==> src/rtl/imem_loader_pkg.sv <==
// Shared types and framing constants for the instruction-memory loader.
// The loader turns a framed byte stream (length, payload words, checksum)
// into 32-bit instruction-memory writes while the CPU is held in reset.
package imem_loader_pkg;

    // Session states, in stream order, plus the two terminal states.
    typedef enum logic [2:0] {
        ST_IDLE   = 3'd0,
        ST_LEN_HI = 3'd1,
        ST_LEN_LO = 3'd2,
        ST_DATA   = 3'd3,
        ST_CSUM   = 3'd4,
        ST_DONE   = 3'd5,
        ST_ERR    = 3'd6
    } state_t;

    // Framing: a 16-bit big-endian word count, big-endian 32-bit words,
    // then one XOR checksum byte covering the payload bytes only.
    localparam int BYTE_W         = 8;
    localparam int WORD_W         = 32;
    localparam int LEN_W          = 16;
    localparam int BYTES_PER_WORD = 4;
    localparam int BCNT_W         = $clog2(BYTES_PER_WORD);
    localparam logic [BYTE_W-1:0] CSUM_SEED = '0;

    // True when an announced program length exceeds the loader's capacity.
    function automatic logic len_oversize(input logic [LEN_W-1:0] len,
                                          input int unsigned      max_words);
        return 32'(len) > max_words;
    endfunction

endpackage

==> src/rtl/imem_loader_if.sv <==
// Bundle of the loader's control, byte-stream and memory-write signals.
// The loader uses the slave view; whatever feeds the stream and owns the
// instruction memory uses the master view.
interface imem_loader_if #(
    parameter int ADDR_W = 10
) ();
    import imem_loader_pkg::*;

    logic                start;
    logic                in_valid;
    logic [BYTE_W-1:0]   in_data;
    logic                in_ready;
    logic                mem_we;
    logic [ADDR_W-1:0]   mem_addr;
    logic [WORD_W-1:0]   mem_wdata;
    logic                cpu_hold;
    logic                load_done;
    logic                load_err;

    modport slave (
        input  start, in_valid, in_data,
        output in_ready, mem_we, mem_addr, mem_wdata,
        output cpu_hold, load_done, load_err
    );

    modport master (
        output start, in_valid, in_data,
        input  in_ready, mem_we, mem_addr, mem_wdata,
        input  cpu_hold, load_done, load_err
    );

endinterface

==> src/rtl/imem_loader_asm.sv <==
// Payload word assembler: counts bytes within a word, builds the big-endian
// 32-bit word and keeps the running XOR of every payload byte.
// The completed word is presented combinationally with the 4th byte so the
// parent can register it into the memory write on the same edge.
module imem_loader_asm
    import imem_loader_pkg::*;
(
    input  logic              clk1,
    input  logic              rst_n,
    input  logic              clear,      // start of a new session
    input  logic              byte_en,    // accepted payload byte
    input  logic [BYTE_W-1:0] byte_in,
    output logic              word_done,  // byte_in completes a word
    output logic [WORD_W-1:0] word,       // valid while word_done
    output logic [BYTE_W-1:0] xsum        // XOR of payload bytes so far
);

    logic [BCNT_W-1:0]        byte_cnt;
    logic [WORD_W-BYTE_W-1:0] shift_q;    // first three bytes of the word
    logic [BYTE_W-1:0]        xsum_q;

    // Byte position, partial word and checksum accumulation.
    always_ff @(posedge clk1 or negedge rst_n) begin
        if (!rst_n) begin
            byte_cnt <= '0;
            shift_q  <= '0;
            xsum_q   <= CSUM_SEED;
        end else if (clear) begin
            byte_cnt <= '0;
            shift_q  <= '0;
            xsum_q   <= CSUM_SEED;
        end else if (byte_en) begin
            // NOTE: non-blocking so every register here samples pre-edge values.
            byte_cnt <= byte_cnt + 1'b1;
            shift_q  <= {shift_q[WORD_W-2*BYTE_W-1:0], byte_in};
            xsum_q   <= xsum_q ^ byte_in;
        end
    end

    // The 4th byte is appended directly rather than waiting for the shift.
    always_comb begin
        word_done = byte_en && (byte_cnt == BCNT_W'(BYTES_PER_WORD - 1));
        word      = {shift_q, byte_in};
        xsum      = xsum_q;
    end

endmodule

==> src/rtl/imem_loader.sv <==
// Instruction-memory loader top level. Parses the framed byte stream,
// writes each assembled word to instruction memory and releases the CPU
// only after the checksum has been verified. A failed load keeps the CPU
// held so a corrupt image can never execute.
module imem_loader
    import imem_loader_pkg::*;
#(
    parameter int ADDR_W    = 10,
    parameter int MAX_WORDS = 1024
) (
    input  logic          clk1,
    input  logic          rst_n,
    imem_loader_if.slave  bus
);

    // The whole program must be addressable.
    if (MAX_WORDS > (1 << ADDR_W)) begin : g_bad_cfg
        $error("imem_loader: MAX_WORDS exceeds 2**ADDR_W");
    end

    state_t             state;
    state_t             state_nxt;
    logic               accept;       // byte transfer this cycle
    logic               start_take;   // start honoured this cycle
    logic [LEN_W-1:0]   len_q;        // announced word count
    logic [LEN_W-1:0]   len_full;     // count including the LEN_LO byte
    logic [LEN_W-1:0]   word_cnt;     // index of the word being assembled
    logic               last_word;

    logic               asm_en;
    logic               word_done;
    logic [WORD_W-1:0]  word;
    logic [BYTE_W-1:0]  xsum;

    logic               mem_we_q;
    logic [ADDR_W-1:0]  mem_addr_q;
    logic [WORD_W-1:0]  mem_wdata_q;
    logic               load_done_q;

    assign accept     = bus.in_valid && bus.in_ready;
    assign start_take = bus.start &&
                        (state == ST_IDLE || state == ST_DONE || state == ST_ERR);
    assign len_full   = {len_q[LEN_W-1:BYTE_W], bus.in_data};
    assign last_word  = (word_cnt == len_q - 1'b1);
    assign asm_en     = (state == ST_DATA) && accept;

    imem_loader_asm u_asm (
        .clk1      (clk1),
        .rst_n     (rst_n),
        .clear     (start_take),
        .byte_en   (asm_en),
        .byte_in   (bus.in_data),
        .word_done (word_done),
        .word      (word),
        .xsum      (xsum)
    );

    // State register.
    always_ff @(posedge clk1 or negedge rst_n) begin
        if (!rst_n) state <= ST_IDLE;
        else        state <= state_nxt;
    end

    // Next-state decode; bytes only move the FSM when actually accepted.
    always_comb begin
        // NOTE: default first so no path through the case infers a latch.
        state_nxt = state;
        case (state)
            ST_IDLE, ST_DONE, ST_ERR: begin
                if (start_take) state_nxt = ST_LEN_HI;
            end
            ST_LEN_HI: begin
                if (accept) state_nxt = ST_LEN_LO;
            end
            ST_LEN_LO: begin
                if (accept) begin
                    if (len_full == '0)                      state_nxt = ST_CSUM;
                    else if (len_oversize(len_full, MAX_WORDS)) state_nxt = ST_ERR;
                    else                                     state_nxt = ST_DATA;
                end
            end
            ST_DATA: begin
                if (word_done && last_word) state_nxt = ST_CSUM;
            end
            ST_CSUM: begin
                if (accept) state_nxt = (bus.in_data == xsum) ? ST_DONE : ST_ERR;
            end
            default: state_nxt = ST_IDLE;
        endcase
    end

    // State-decoded outputs; the CPU runs only after a verified load.
    always_comb begin
        bus.in_ready = (state == ST_LEN_HI) || (state == ST_LEN_LO) ||
                       (state == ST_DATA)   || (state == ST_CSUM);
        bus.cpu_hold = (state != ST_DONE);
        bus.load_err = (state == ST_ERR);
    end

    // Length capture, word indexing, registered memory write and done pulse.
    always_ff @(posedge clk1 or negedge rst_n) begin
        if (!rst_n) begin
            len_q       <= '0;
            word_cnt    <= '0;
            mem_we_q    <= 1'b0;
            mem_addr_q  <= '0;
            mem_wdata_q <= '0;
            load_done_q <= 1'b0;
        end else begin
            if (state == ST_LEN_HI && accept) len_q[LEN_W-1:BYTE_W] <= bus.in_data;
            if (state == ST_LEN_LO && accept) len_q[BYTE_W-1:0]     <= bus.in_data;

            // DATA is left on the last word, so the index never wraps.
            if (start_take)     word_cnt <= '0;
            else if (word_done) word_cnt <= word_cnt + 1'b1;

            mem_we_q <= word_done;
            if (word_done) begin
                mem_addr_q  <= ADDR_W'(word_cnt);
                mem_wdata_q <= word;
            end

            load_done_q <= (state != ST_DONE) && (state_nxt == ST_DONE);
        end
    end

    assign bus.mem_we    = mem_we_q;
    assign bus.mem_addr  = mem_addr_q;
    assign bus.mem_wdata = mem_wdata_q;
    assign bus.load_done = load_done_q;

endmodule

==> src/flat_wrapper.sv <==
// flat-port wrapper written by rule: the top's interface ports become plain ports
module imem_loader_flat import imem_loader_pkg::*;
#(
    parameter int ADDR_W    = 10,
    parameter int MAX_WORDS = 1024
)
  (clk1, rst_n, bus_start, bus_in_valid, bus_in_data, bus_in_ready, bus_mem_we, bus_mem_addr, bus_mem_wdata, bus_cpu_hold, bus_load_done, bus_load_err);
  imem_loader_if #(.ADDR_W(ADDR_W)) bus_i ();
  input  logic clk1;
  input  logic rst_n;
  input wire logic [$bits(bus_i.start)-1:0] bus_start;
  input wire logic [$bits(bus_i.in_valid)-1:0] bus_in_valid;
  input wire logic [$bits(bus_i.in_data)-1:0] bus_in_data;
  output wire logic [$bits(bus_i.in_ready)-1:0] bus_in_ready;
  output wire logic [$bits(bus_i.mem_we)-1:0] bus_mem_we;
  output wire logic [$bits(bus_i.mem_addr)-1:0] bus_mem_addr;
  output wire logic [$bits(bus_i.mem_wdata)-1:0] bus_mem_wdata;
  output wire logic [$bits(bus_i.cpu_hold)-1:0] bus_cpu_hold;
  output wire logic [$bits(bus_i.load_done)-1:0] bus_load_done;
  output wire logic [$bits(bus_i.load_err)-1:0] bus_load_err;
  assign bus_i.start = bus_start;
  assign bus_i.in_valid = bus_in_valid;
  assign bus_i.in_data = bus_in_data;
  assign bus_in_ready = bus_i.in_ready;
  assign bus_mem_we = bus_i.mem_we;
  assign bus_mem_addr = bus_i.mem_addr;
  assign bus_mem_wdata = bus_i.mem_wdata;
  assign bus_cpu_hold = bus_i.cpu_hold;
  assign bus_load_done = bus_i.load_done;
  assign bus_load_err = bus_i.load_err;
  imem_loader #(.ADDR_W(ADDR_W), .MAX_WORDS(MAX_WORDS)) u_core (.clk1(clk1), .rst_n(rst_n), .bus(bus_i));
endmodule
==> config.mk <==
export PLATFORM = asap7
export DESIGN_NAME = imem_loader_flat
export DESIGN_NICKNAME = d
export VERILOG_FILES = /design/src/rtl/imem_loader_pkg.sv /design/src/rtl/imem_loader_if.sv /design/src/rtl/imem_loader_asm.sv /design/src/rtl/imem_loader.sv /design/src/flat_wrapper.sv
export SDC_FILE = /design/constraint.sdc
export NUM_CORES = 1
export LEC_CHECK = 0
export BUFFER_PORTS_ARGS = -buffer_cell BUFx2_ASAP7_75t_R
export CORE_UTILIZATION = 60
export CORNER = TC
export DETAILED_ROUTE_END_ITERATION = 6
export GPL_ROUTABILITY_DRIVEN = 0
export GPL_TIMING_DRIVEN = 0
export PLACE_DENSITY = 0.82
export SYNTH_ARGS = -nofsm -noshare
export SYNTH_HDL_FRONTEND = slang
export SYNTH_SLANG_ARGS = --single-unit
==> constraint.sdc <==
# times in ps, capacitances in fF
create_clock -name clk1 -period 390 [get_ports clk1]
set_input_delay 39 -clock clk1 [delete_from_list [all_inputs] [get_ports clk1]]
set_output_delay 39 -clock clk1 [all_outputs]
set_load 5 [all_outputs]
==> implementation parameters, run 1 <==
Parameter                              Value

Global route
  Via count of the first global-routing pass ... 5638
  Remaining global-route overflow ... 0
  First-pass GRT wire length ... 2.693 mm
  GRT Total Usage ... 0.1093
  Maximum number of pins on one net before global-route repair ... 48

Synth
  Most used standard cells in the synthesized netlist ... DFFASRHQNx1_ASAP7_75t_R, INVx1_ASAP7_75t_R, AO21x1_ASAP7_75t_R
  Post-synthesis register bit count ... 113
  FFs w/ async S/R, synth ... 1.000
  Post-synthesis instance total ... 588
  Share of the synthesized area in the top cell type ... 0.4987
  Register area share after synthesis ... 0.4987
  Area of the mapped netlist ... 85.89 um2
  Average size of a mapped cell ... 0.1461 um2
  Synth area leader ... DFFASRHQNx1_ASAP7_75t_R
  Main area contributors after synthesis ... DFFASRHQNx1_ASAP7_75t_R, OA21x2_ASAP7_75t_R, AO21x1_ASAP7_75t_R
  Yosys warning count ... 1
  Cell with the most instances after synthesis ... DFFASRHQNx1_ASAP7_75t_R
  Ys flop type ... DFFASRHQNx1_ASAP7_75t_R
  Number of distinct standard cells referenced by the synthesized netlist ... 35

Routing
  Residual antenna-violating net count after detailed routing ... 0
  Average wire per standard cell ... 1.879 um
  DRC violation total after the first TritonRoute iteration ... 151
  Via count ... 6087
  Number of remaining DRC errors ... 0
  Final routed wirelength across all metal layers ... 1.670 mm
  Count of TritonRoute iterations in the first routing pass ... 4
  Via density ... 6.847

Run
  Max Cap Violations ... 0

Placement
  DP HPWL ... 1.231 mm
  Place WS ... 11.99 ps
  Count of input and output buffers ... 57

Clock network
  Clock buffer count from CTS ... 17
  Number of sinks driven by the clock tree ... 113
  Maximum clock insertion buffer count ... 2
  CTS H-tree lvls ... 4
  Source-to-sink clock delay at the later pin of the worst-skew pair ... 84 ps
  CTS clk-pin slew, worst paths ... 14 ps
  Clock tree from TritonCTS ... built
  Clock root buffer master ... BUFx4_ASAP7_75t_R

Worst setup path
  Classification of the worst setup path ... reg2reg
  CP Launch Type ... flop
  Largest stage delay on the critical path ... 61 ps
  Largest fanout on the critical path ... 10
  Arrival time of data at the critical path endpoint ... 453 ps
  Cell type of the slowest stage on the worst timing path ... OR5x1_ASAP7_75t_R
  Required time of the critical path ... 464 ps
  Setup crit end kind ... flop
  Total buffers and inverters traversed by the critical path ... 2
  List of cells traversed by the critical path ... BUFx2, AND4x1, BUFx2, AND3x1, XNOR2x2, OR5x1, OR5x1, OA22x2
  CP top delay family ... simple AND/OR/NAND/NOR gates

Pwr
  Int Power ... 911.0 uW
  Sequential share of power ... 0.328
  Leakage power figure ... 74.57 nW
  Power density over the cells ... 13760 nW/um2
  Fraction of power consumed by combinational cells ... 0.409
  Switching Power ... 520.3 uW
  Clock power frac ... 0.262
  Peak supply drop ... 4.175 mV
  Sw frac ... 0.3635

Die
  Die area ... 195.0 um2
  Chip Width ... 13.96 um
  Floorplan die height ... 13.96 um
  Starting Density ... 0.6058
  Number of I/O pins ... 59
  CORE AREA ... 141.8 um2
  FP Rows ... 44

Timing
  Crit path setup slack, layout ... 11.61 ps
  Clock period minus final worst setup slack ... 378.4 ps
  Skew final ... 4.820 ps
  Setup violation total in the final timing report ... 0
  Total Negative Setup Slacks ... 0 ps
  Remaining max-slew budget at the tightest pin ... 0.6106
  Final Slew Violations ... 0
  Final-layout worst hold slack ... 4.417 ps
  Upper clock frequency limit ... 2.643 GHz
  Unrepaired setup endpoints after global routing ... false
  Hold violation total from the final report ... 0
  Crit share post-route ... 0.9702
  Worst-margin pin slew ... 124.6 ps

Cells and area
  Area growth from synthesis to layout ... 21.08%
  Final-stage net count ... 801
  Number of fill cells ... 708
  Share of final-layout standard cells stronger than drive strength 1 ... 0.3433
  Antenna Diode Count ... 0

Hold path
  HP Class ... in2async

Run status
  Status ... completed
[cell families (layout without fill, tap and decap cells)]
kind of cell / Yosys count / after routing / synth area share
buffers and inverters: 119 / 220 / 0.07588
other: 1 / 113 / 0.0005093
adder cells (fa/ha/maj): 1 / 1 / 0.001528
flip-flops: 113 / 113 / 0.4987
AO/OA/AOI/OAI: 119 / 119 / 0.1417
AND/OR/NAND/NOR: 198 / 198 / 0.2124
XOR/XNOR: 37 / 37 / 0.06926
[cell usage in the layout (no fill, tap or decap), drive strengths merged, types with 25 or more instances in the layout]
cell type	Yosys	routed
AND2	31	31
NAND2	43	43
TIEHI	1	113
DFFASRHQN	113	113
OA21	40	40
INV	81	92
OR3	30	30
BUF	38	128
AO21	45	45
XNOR2	25	25
AND3	36	36
[timing repair]
| item | in CTS | in global routing |
|---|---|---|
| setup endpoints to repair | 0 | 0 |
| hold endpoints to repair | 42 | 0 |
| setup buffers | 0 | 0 |
| hold buffers | 11 | 0 |
| resized for setup | 0 | 0 |
[area by class of cell]
class                      instances  area, um2  area share
tap                               88      2.566     0.02467
buffer                            38      2.945     0.02832
tie                              113      4.943     0.04753
timing repair buffer              70      5.730     0.05510
clock buffer                      20      3.951     0.03799
clock inverter                    11     0.9623    0.009253
multi-input combinational        355      36.49      0.3509
inverter                          81      3.572     0.03435
sequential                       113      42.84      0.4119
[sequential cells by signal, summed over array words and instances (netlist names)]
signal / flops
u_core.len_q: 16
u_core.u_asm.shift_q: 24
u_core.bus.mem_addr: 10
u_core.u_asm.byte_cnt: 2
u_core.word_cnt: 16
u_core.bus.mem_wdata: 32
u_core.state: 3
u_core.bus.load_done: 1
u_core.u_asm.xsum: 8
u_core.bus.mem_we: 1
[metrics by stage]
step	total power, mW	std cells	utilization	area [um2]
after floorplan	0.9545	700	-	90.79
after global placement	1.037	845	0.6878	97.51
after detailed placement	1.052	847	0.6932	98.28
after CTS	1.429	889	0.7335	104.0
after global routing	1.474	889	0.7335	104.0
final	1.431	889	0.7335	104.0
[final timing paths]
path | to | from | depth (start not counted) | slack [ps]
max | u_core.state[0] | u_core.len_q[2] | 8 | 12
min | u_core.bus.mem_addr[6] | rst_n | 4 | 4
max reg2reg | u_core.state[0] | u_core.len_q[2] | 8 | 12
min reg2reg | u_core.bus.mem_wdata[6] | u_core.bus.mem_wdata[6] | 2 | 71
max in group asynchronous | u_core.bus.mem_wdata[14] | rst_n | 4 | 320
min in group clk1 | u_core.len_q[10] | bus_in_data[2] | 3 | 7
[worst min-delay path, stage by stage]
cell                 delay (ps)
BUFx2_ASAP7_75t_R            13
BUFx2_ASAP7_75t_R            16
BUFx3_ASAP7_75t_R            21
BUFx16f_ASAP7_75t_R          24
[per-layer routing]
metal  track usage  wire length, um  up-vias
M4         0.03799              178       39
M5         0.02900               32        0
M7               0                0        -
M1               -                -     2238
M3          0.2273              866      413
M6               0                0        0
M2          0.2405              593     3397
[power groups by stage]
stage | logic, mW | registers (mW) | clock network (mW)
3_5_place_dp | 0.578 | 0.475 | 0
5_1_grt | 0.609 | 0.475 | 0.391
6_report | 0.586 | 0.470 | 0.376
4_1_cts | 0.583 | 0.469 | 0.377
3_3_place_gp | 0.564 | 0.473 | 0
2_1_floorplan | 0.490 | 0.464 | 0
No activity file was read; power rests on OpenSTA's default activity.
==> run 2: changes to the inputs <==
--- a/config.mk
+++ b/config.mk
@@ -6,12 +6,11 @@
 export NUM_CORES = 1
 export LEC_CHECK = 0
 export BUFFER_PORTS_ARGS = -buffer_cell BUFx2_ASAP7_75t_R
-export CORE_UTILIZATION = 60
+export CORE_UTILIZATION = 41
 export CORNER = TC
 export DETAILED_ROUTE_END_ITERATION = 6
 export GPL_ROUTABILITY_DRIVEN = 0
 export GPL_TIMING_DRIVEN = 0
-export PLACE_DENSITY = 0.82
 export SYNTH_ARGS = -nofsm -noshare
 export SYNTH_HDL_FRONTEND = slang
 export SYNTH_SLANG_ARGS = --single-unit
==> constraint.sdc (replaced) <==
# times in ps, capacitances in fF
create_clock -name clk1 -period 307 [get_ports clk1]
set_input_delay 30.7 -clock clk1 [delete_from_list [all_inputs] [get_ports clk1]]
set_output_delay 30.7 -clock clk1 [all_outputs]
set_load 5 [all_outputs]
==> run 2 against run 1 <==
  * The flow now finishes with violations (setup timing)
  * Final cell count rose by 6.6%
  * Global-route usage decreased by 2.5 points
  * Hold slack gained 8.2 ps
  * Critical path depth stayed put
  * Fmax grew 11%
  * Register-to-register slack got worse by 44 ps
  * Core utilization is 20 points lower
  * Largest power group unchanged
  * Highest routed layer unchanged
==> implementation parameters, run 2 (synthesis gave the netlist of run 1 again) <==
Parameter                              Value

Run status
  Status ... complete, but fails checks
  Failing checks ... setup timing

Cells and area
  Area growth from synthesis to layout ... 27.28%
  Antenna Diode Count ... 0
  Highest-count cells in the layout ignoring fill and taps ... DFFASRHQNx1_ASAP7_75t_R, TIEHIx1_ASAP7_75t_R, BUFx2_ASAP7_75t_R
  Flip-flop count of the largest register, all copies and words added ... 32
  Share of final-layout standard cells stronger than drive strength 1 ... 0.3824
  Final-stage net count ... 842

Clock network
  Maximum clock insertion buffer count ... 2
  Clock tree from TritonCTS ... built
  CTS clk-pin slew, worst paths ... 13 ps
  Clock buffer count from CTS ... 17
  Number of sinks driven by the clock tree ... 113
  CTS H-tree lvls ... 4
  Source-to-sink clock delay at the later pin of the worst-skew pair ... 82 ps
  Clock root buffer master ... BUFx4_ASAP7_75t_R

Timing
  Worst-margin pin slew ... 143.5 ps
  Skew final ... 4.994 ps
  Clock period minus final worst setup slack ... 339.8 ps
  Remaining max-slew budget at the tightest pin ... 0.5517
  Hold violation total from the final report ... 0
  Setup violation total in the final timing report ... 15
  Unrepaired setup endpoints after global routing ... true
  Final Slew Violations ... 0
  Upper clock frequency limit ... 2.943 GHz
  Crit share post-route ... 1.107
  Crit path setup slack, layout ... -32.76 ps

Worst setup path
  Launching instance or port of the critical path ... u_core.state[2]
  Setup crit end kind ... flop
  Required time of the critical path ... 369 ps
  Classification of the worst setup path ... reg2reg
  Cell type of the slowest stage on the worst timing path ... OR5x1_ASAP7_75t_R
  Total buffers and inverters traversed by the critical path ... 3
  Worst flop-to-flop path endpoint ... u_core.word_cnt[13]
  CP top delay family ... simple AND/OR/NAND/NOR gates
  Worst reg2reg path startpoint ... u_core.state[2]
  Largest stage delay on the critical path ... 65 ps
  Largest fanout on the critical path ... 6
  CP dominant cell by count ... OR5x1_ASAP7_75t_R
  Count of cells along the worst register-to-register path ... 8
  Arrival time of data at the critical path endpoint ... 402 ps
  List of cells traversed by the critical path ... BUFx6f, INVx5, OR5x1, OR5x1, BUFx3, OR4x1, NAND2x1, AND3x1
  Worst R2R Setup Slack ... -33 ps
  CP Launch Type ... flop

Routing
  Length of routed wiring on M2 ... 729 um
  Number of remaining DRC errors ... 0
  DRC violation total after the first TritonRoute iteration ... 136
  Count of TritonRoute iterations in the first routing pass ... 4
  Residual antenna-violating net count after detailed routing ... 0
  Detailed-routed wire length on M4 ... 139 um
  Amount of wire on M3 after detailed routing ... 896 um
  Final routed wirelength across all metal layers ... 1.806 mm
  Via density ... 6.497
  Average wire per standard cell ... 1.905 um
  Via count ... 6159

Global route
  Via count of the first global-routing pass ... 5663
  Maximum number of pins on one net before global-route repair ... 47
  GRT Total Usage ... 0.08395
  First-pass GRT wire length ... 2.852 mm
  Remaining global-route overflow ... 0

Pwr
  Peak supply drop ... 4.958 mV
  Leakage power figure ... 84.05 nW
  Power density over the cells ... 17200 nW/um2
  Tot Pwr ... 1.881 mW

Die
  Starting Density ... 0.4163
  CORE AREA ... 206.3 um2
  Number of I/O pins ... 59
  Chip Width ... 16.47 um
  Floorplan die height ... 16.47 um
  FP Rows ... 53
  Die area ... 271.4 um2

Run
  Max Cap Violations ... 0

Placement
  Count of input and output buffers ... 57
  DP HPWL ... 1.270 mm
  Place WS ... -65.11 ps

Hold path
  HP Start ... bus_in_data[0]
  HP Class ... in2reg
  Hold path depth ... 4
  Worst hold path endpoint ... u_core.len_q[0]
-- run 2: changes by cell type in the layout (fill, tap and decap cells not counted), sizes merged --
cell | before | now
BUF | 128 | 172
INV | 92 | 89
-- run 2: cell type report --
cell class,instances,area [um2]
tie,113,4.943
inverter,81,3.689
timing repair buffer,114,9.754
buffer,35,3.397
multi-input combinational,355,36.79
tap,106,3.091
clock buffer,23,4.199
fill,1091,97.00
clock inverter,8,0.6269
sequential,113,42.84
-- run 2: how the worst max path moves through the flow --
| stage | end | cells after the start |
|---|---|---|
| 6_report | u_core.word_cnt[13] | 8 |
| 5_1_grt | u_core.word_cnt[15] | 7 |
| 4_1_cts | u_core.word_cnt[15] | 7 |
| 3_5_place_dp | u_core.word_cnt[15] | 7 |
| 3_3_place_gp | u_core.word_cnt[15] | 7 |
| 2_1_floorplan | u_core.word_cnt[15] | 7 |
-- run 2: per-stage QoR --
step	hold WS, ps	TNS, ps	cell area, um2	instances	utilization
floorplan	9.537	-170.4	91.04	700	-
global placement	68.53	-1452	98.28	863	0.4764
detailed placement	49.92	-1468	99.06	865	0.4801
CTS	0.1816	-237.4	107.0	931	0.5186
global route	8.179	-392.1	109.3	948	0.5299
finish	12.58	-257.0	109.3	948	0.5299
-- run 2: what timing repair did --
item                                    in CTS  in global routing
endpoints found under the setup margin      78                 59
hold buffers                                20                  2
endpoints found under the hold margin       56                  3
gates cloned                                 0                  2
pin swaps                                   10                 11
setup buffers                               15                 16
gates resized for setup                     13                 25
-- run 2: tightest hold or removal path, cell delays in order --
cell,delay (ps)
BUFx2_ASAP7_75t_R,15
BUFx2_ASAP7_75t_R,25
AND3x1_ASAP7_75t_R,19
AO21x1_ASAP7_75t_R,17
-- run 2: report_power, final --
part	internal (mW)	switching [mW]	total, mW	leakage [nW]
logic	0.425	0.405	0.830	59.3
clock network	0.287	0.185	0.472	6.85
registers	0.507	0.0711	0.578	17.9
total	1.22	0.661	1.88	84.1
-- run 2: routing by layer --
metal	global-route usage	vias up	share of wire
M7	0	-	0
M2	0.1983	3483	0.40
M4	0.02281	46	0.077
M3	0.1688	310	0.50
M6	0	0	0
M5	0.02136	0	0.022
M1	-	2320	-
==> run 3: changes to the inputs <==
--- a/config.mk
+++ b/config.mk
@@ -8,9 +8,11 @@
 export BUFFER_PORTS_ARGS = -buffer_cell BUFx2_ASAP7_75t_R
 export CORE_UTILIZATION = 41
 export CORNER = TC
+export CTS_CLUSTER_SIZE = 25
 export DETAILED_ROUTE_END_ITERATION = 6
 export GPL_ROUTABILITY_DRIVEN = 0
 export GPL_TIMING_DRIVEN = 0
+export PLACE_DENSITY_LB_ADDON = 0.05
 export SYNTH_ARGS = -nofsm -noshare
 export SYNTH_HDL_FRONTEND = slang
 export SYNTH_SLANG_ARGS = --single-unit
==> run 3 against run 2 <==
  * Sequential share of layout area rose by 0.14 points
  * The flow still finishes with violations (setup timing)
  * Non-clock buffer count fell by 4
  * Via count decreased by 2.1%
  * Largest cell class unchanged
==> implementation parameters, run 3 (synthesis gave the netlist of run 1 again) <==
Parameter                              Value

Run status
  Status ... complete, but fails checks
  Failing checks ... setup timing

Global route
  M2 track demand over resource in global routing ... 0.2031
  Via count of the first global-routing pass ... 5715
  Layer with the highest usage after global routing ... M2
  Remaining global-route overflow ... 0
  GRT Total Usage ... 0.08580
  First-pass GRT wire length ... 2.916 mm
  GR M3 Demand/Resource ... 0.1706
  Maximum number of pins on one net before global-route repair ... 44
  M4 capacity usage during global routing ... 0.02472

Cells and area
  Antenna Diode Count ... 0
  Share of final-layout standard cells stronger than drive strength 1 ... 0.3772
  Final core utilization ... 0.5279
  Highest-count cells in the layout ignoring fill and taps ... DFFASRHQNx1_ASAP7_75t_R, TIEHIx1_ASAP7_75t_R, BUFx2_ASAP7_75t_R
  Area growth from synthesis to layout ... 26.82%
  Final-stage net count ... 838
  Flip-flop count of the largest register, all copies and words added ... 32

Routing
  Via density ... 6.409
  Count of TritonRoute iterations in the first routing pass ... 3
  Amount of wire on M3 after detailed routing ... 910 um
  Final routed wirelength across all metal layers ... 1.839 mm
  Number of remaining DRC errors ... 0
  Length of routed wiring on M2 ... 764 um
  Via count ... 6031
  DRC violation total after the first TritonRoute iteration ... 108
  Average wire per standard cell ... 1.954 um
  Residual antenna-violating net count after detailed routing ... 0
  Detailed-routed wire length on M4 ... 126 um

Clock network
  Maximum clock insertion buffer count ... 2
  CTS H-tree lvls ... 4
  Clock tree from TritonCTS ... built
  Number of sinks driven by the clock tree ... 113
  Source-to-sink clock delay at the later pin of the worst-skew pair ... 82 ps
  Clock root buffer master ... BUFx4_ASAP7_75t_R
  CTS clk-pin slew, worst paths ... 13 ps
  Clock buffer count from CTS ... 17

Worst setup path
  Largest fanout on the critical path ... 6
  Required time of the critical path ... 368 ps
  Worst R2R Setup Slack ... -25 ps
  CP Launch Type ... flop
  Setup crit end kind ... flop
  Classification of the worst setup path ... reg2reg
  Arrival time of data at the critical path endpoint ... 394 ps

Timing
  Final Slew Violations ... 0
  Hold violation total from the final report ... 0
  Worst-margin pin slew ... 159.3 ps
  Crit path setup slack, layout ... -25.42 ps
  Crit share post-route ... 1.083
  Clock period minus final worst setup slack ... 332.4 ps
  Skew final ... 4.199 ps
  Setup violation total in the final timing report ... 13
  Upper clock frequency limit ... 3.008 GHz
  Remaining max-slew budget at the tightest pin ... 0.5022
  Unrepaired setup endpoints after global routing ... true
  Total Negative Setup Slacks ... -207.8 ps

Hold path
  HP Class ... in2reg

Run
  Max Cap Violations ... 0

Die
  Number of I/O pins ... 59
  Floorplan die height ... 16.47 um
  Starting Density ... 0.4163
  Chip Width ... 16.47 um
  Die area ... 271.4 um2
  FP Rows ... 53
  CORE AREA ... 206.3 um2

Placement
  DP HPWL ... 1.298 mm
  Count of input and output buffers ... 57
  Place WS ... -67.79 ps

Pwr
  Leakage power figure ... 82.64 nW
  Peak supply drop ... 4.918 mV
  Power density over the cells ... 17720 nW/um2
==> run 3: cell types whose count changed in the layout (fill, tap and decap cells not counted), moves of 2 or more <==
cell                 previous run  this run
BUFx10_ASAP7_75t_R             19        24
BUFx12f_ASAP7_75t_R             4         0
BUFx2_ASAP7_75t_R             103       100
BUFx3_ASAP7_75t_R              37        33
BUFx4f_ASAP7_75t_R              2         5
BUFx6f_ASAP7_75t_R              4         6
INVx3_ASAP7_75t_R               5         1
INVx4_ASAP7_75t_R               3         0
==> run 3: final timing paths <==
check                                         startpoint                  endpoint  cells after the start
worst max-delay path                     u_core.state[2]       u_core.word_cnt[11]                      9
worst min-delay path                      bus_in_data[5]          u_core.len_q[13]                      3
worst max register to register           u_core.state[2]       u_core.word_cnt[11]                      9
worst min register to register  u_core.u_asm.shift_q[21]  u_core.bus.mem_wdata[29]                      2
max in group asynchronous                          rst_n      u_core.bus.load_done                      5
min in group asynchronous                          rst_n    u_core.bus.mem_addr[5]                      5
==> run 3: worst max-delay path: stages (launching register included) <==
cell	delay (ps)
DFFASRHQNx1_ASAP7_75t_R	58
BUFx6f_ASAP7_75t_R	22
INVx5_ASAP7_75t_R	6
OR5x1_ASAP7_75t_R	56
OR5x1_ASAP7_75t_R	60
BUFx3_ASAP7_75t_R	28
BUFx6f_ASAP7_75t_R	18
OR2x2_ASAP7_75t_R	24
NAND2x1_ASAP7_75t_R	11
AND3x1_ASAP7_75t_R	26
==> run 3: final cells by class <==
type | instances | area [um2]
clock buffer | 27 | 5.249
inverter | 81 | 3.630
multi-input combinational | 355 | 36.79
sequential | 113 | 42.84
clock inverter | 1 | 0.07290
tie | 113 | 4.943
fill | 1109 | 97.39
tap | 106 | 3.091
buffer | 35 | 3.033
timing repair buffer | 110 | 9.287
==> run 3: metal layers <==
metal,share of wire,vias to the layer above
M7,0,-
M6,0,0
M5,0.021,0
M4,0.069,42
M3,0.49,256
M2,0.42,3424
M1,-,2309
==> run 3: where the power goes <==
part / total (mW) / switching, mW / internal, mW / leakage (nW)
logic: 0.828 / 0.404 / 0.423 / 56.8
clock network: 0.524 / 0.173 / 0.350 / 7.87
registers: 0.579 / 0.0714 / 0.507 / 17.9
==> run 3: repair_timing <==
| action | CTS | global route |
|---|---|---|
| setup buffers | 21 | 9 |
| endpoints found under the hold margin | 55 | 3 |
| hold buffers | 18 | 3 |
| gates resized for setup | 17 | 10 |
| setup endpoints to repair | 82 | 62 |
| pin swaps | 11 | 11 |
==> run 3: stage by stage <==
stage          total power, mW  hold slack (ps)  area, um2  cells
6_report                 1.930            3.645      108.9    941
5_1_grt                  1.996           0.2993      108.9    941
4_1_cts                  1.911           0.2724      108.1    932
3_5_place_dp             1.344            47.64      99.06    865
3_3_place_gp             1.335            68.99      98.28    863
2_1_floorplan            1.220            9.537      91.04    700
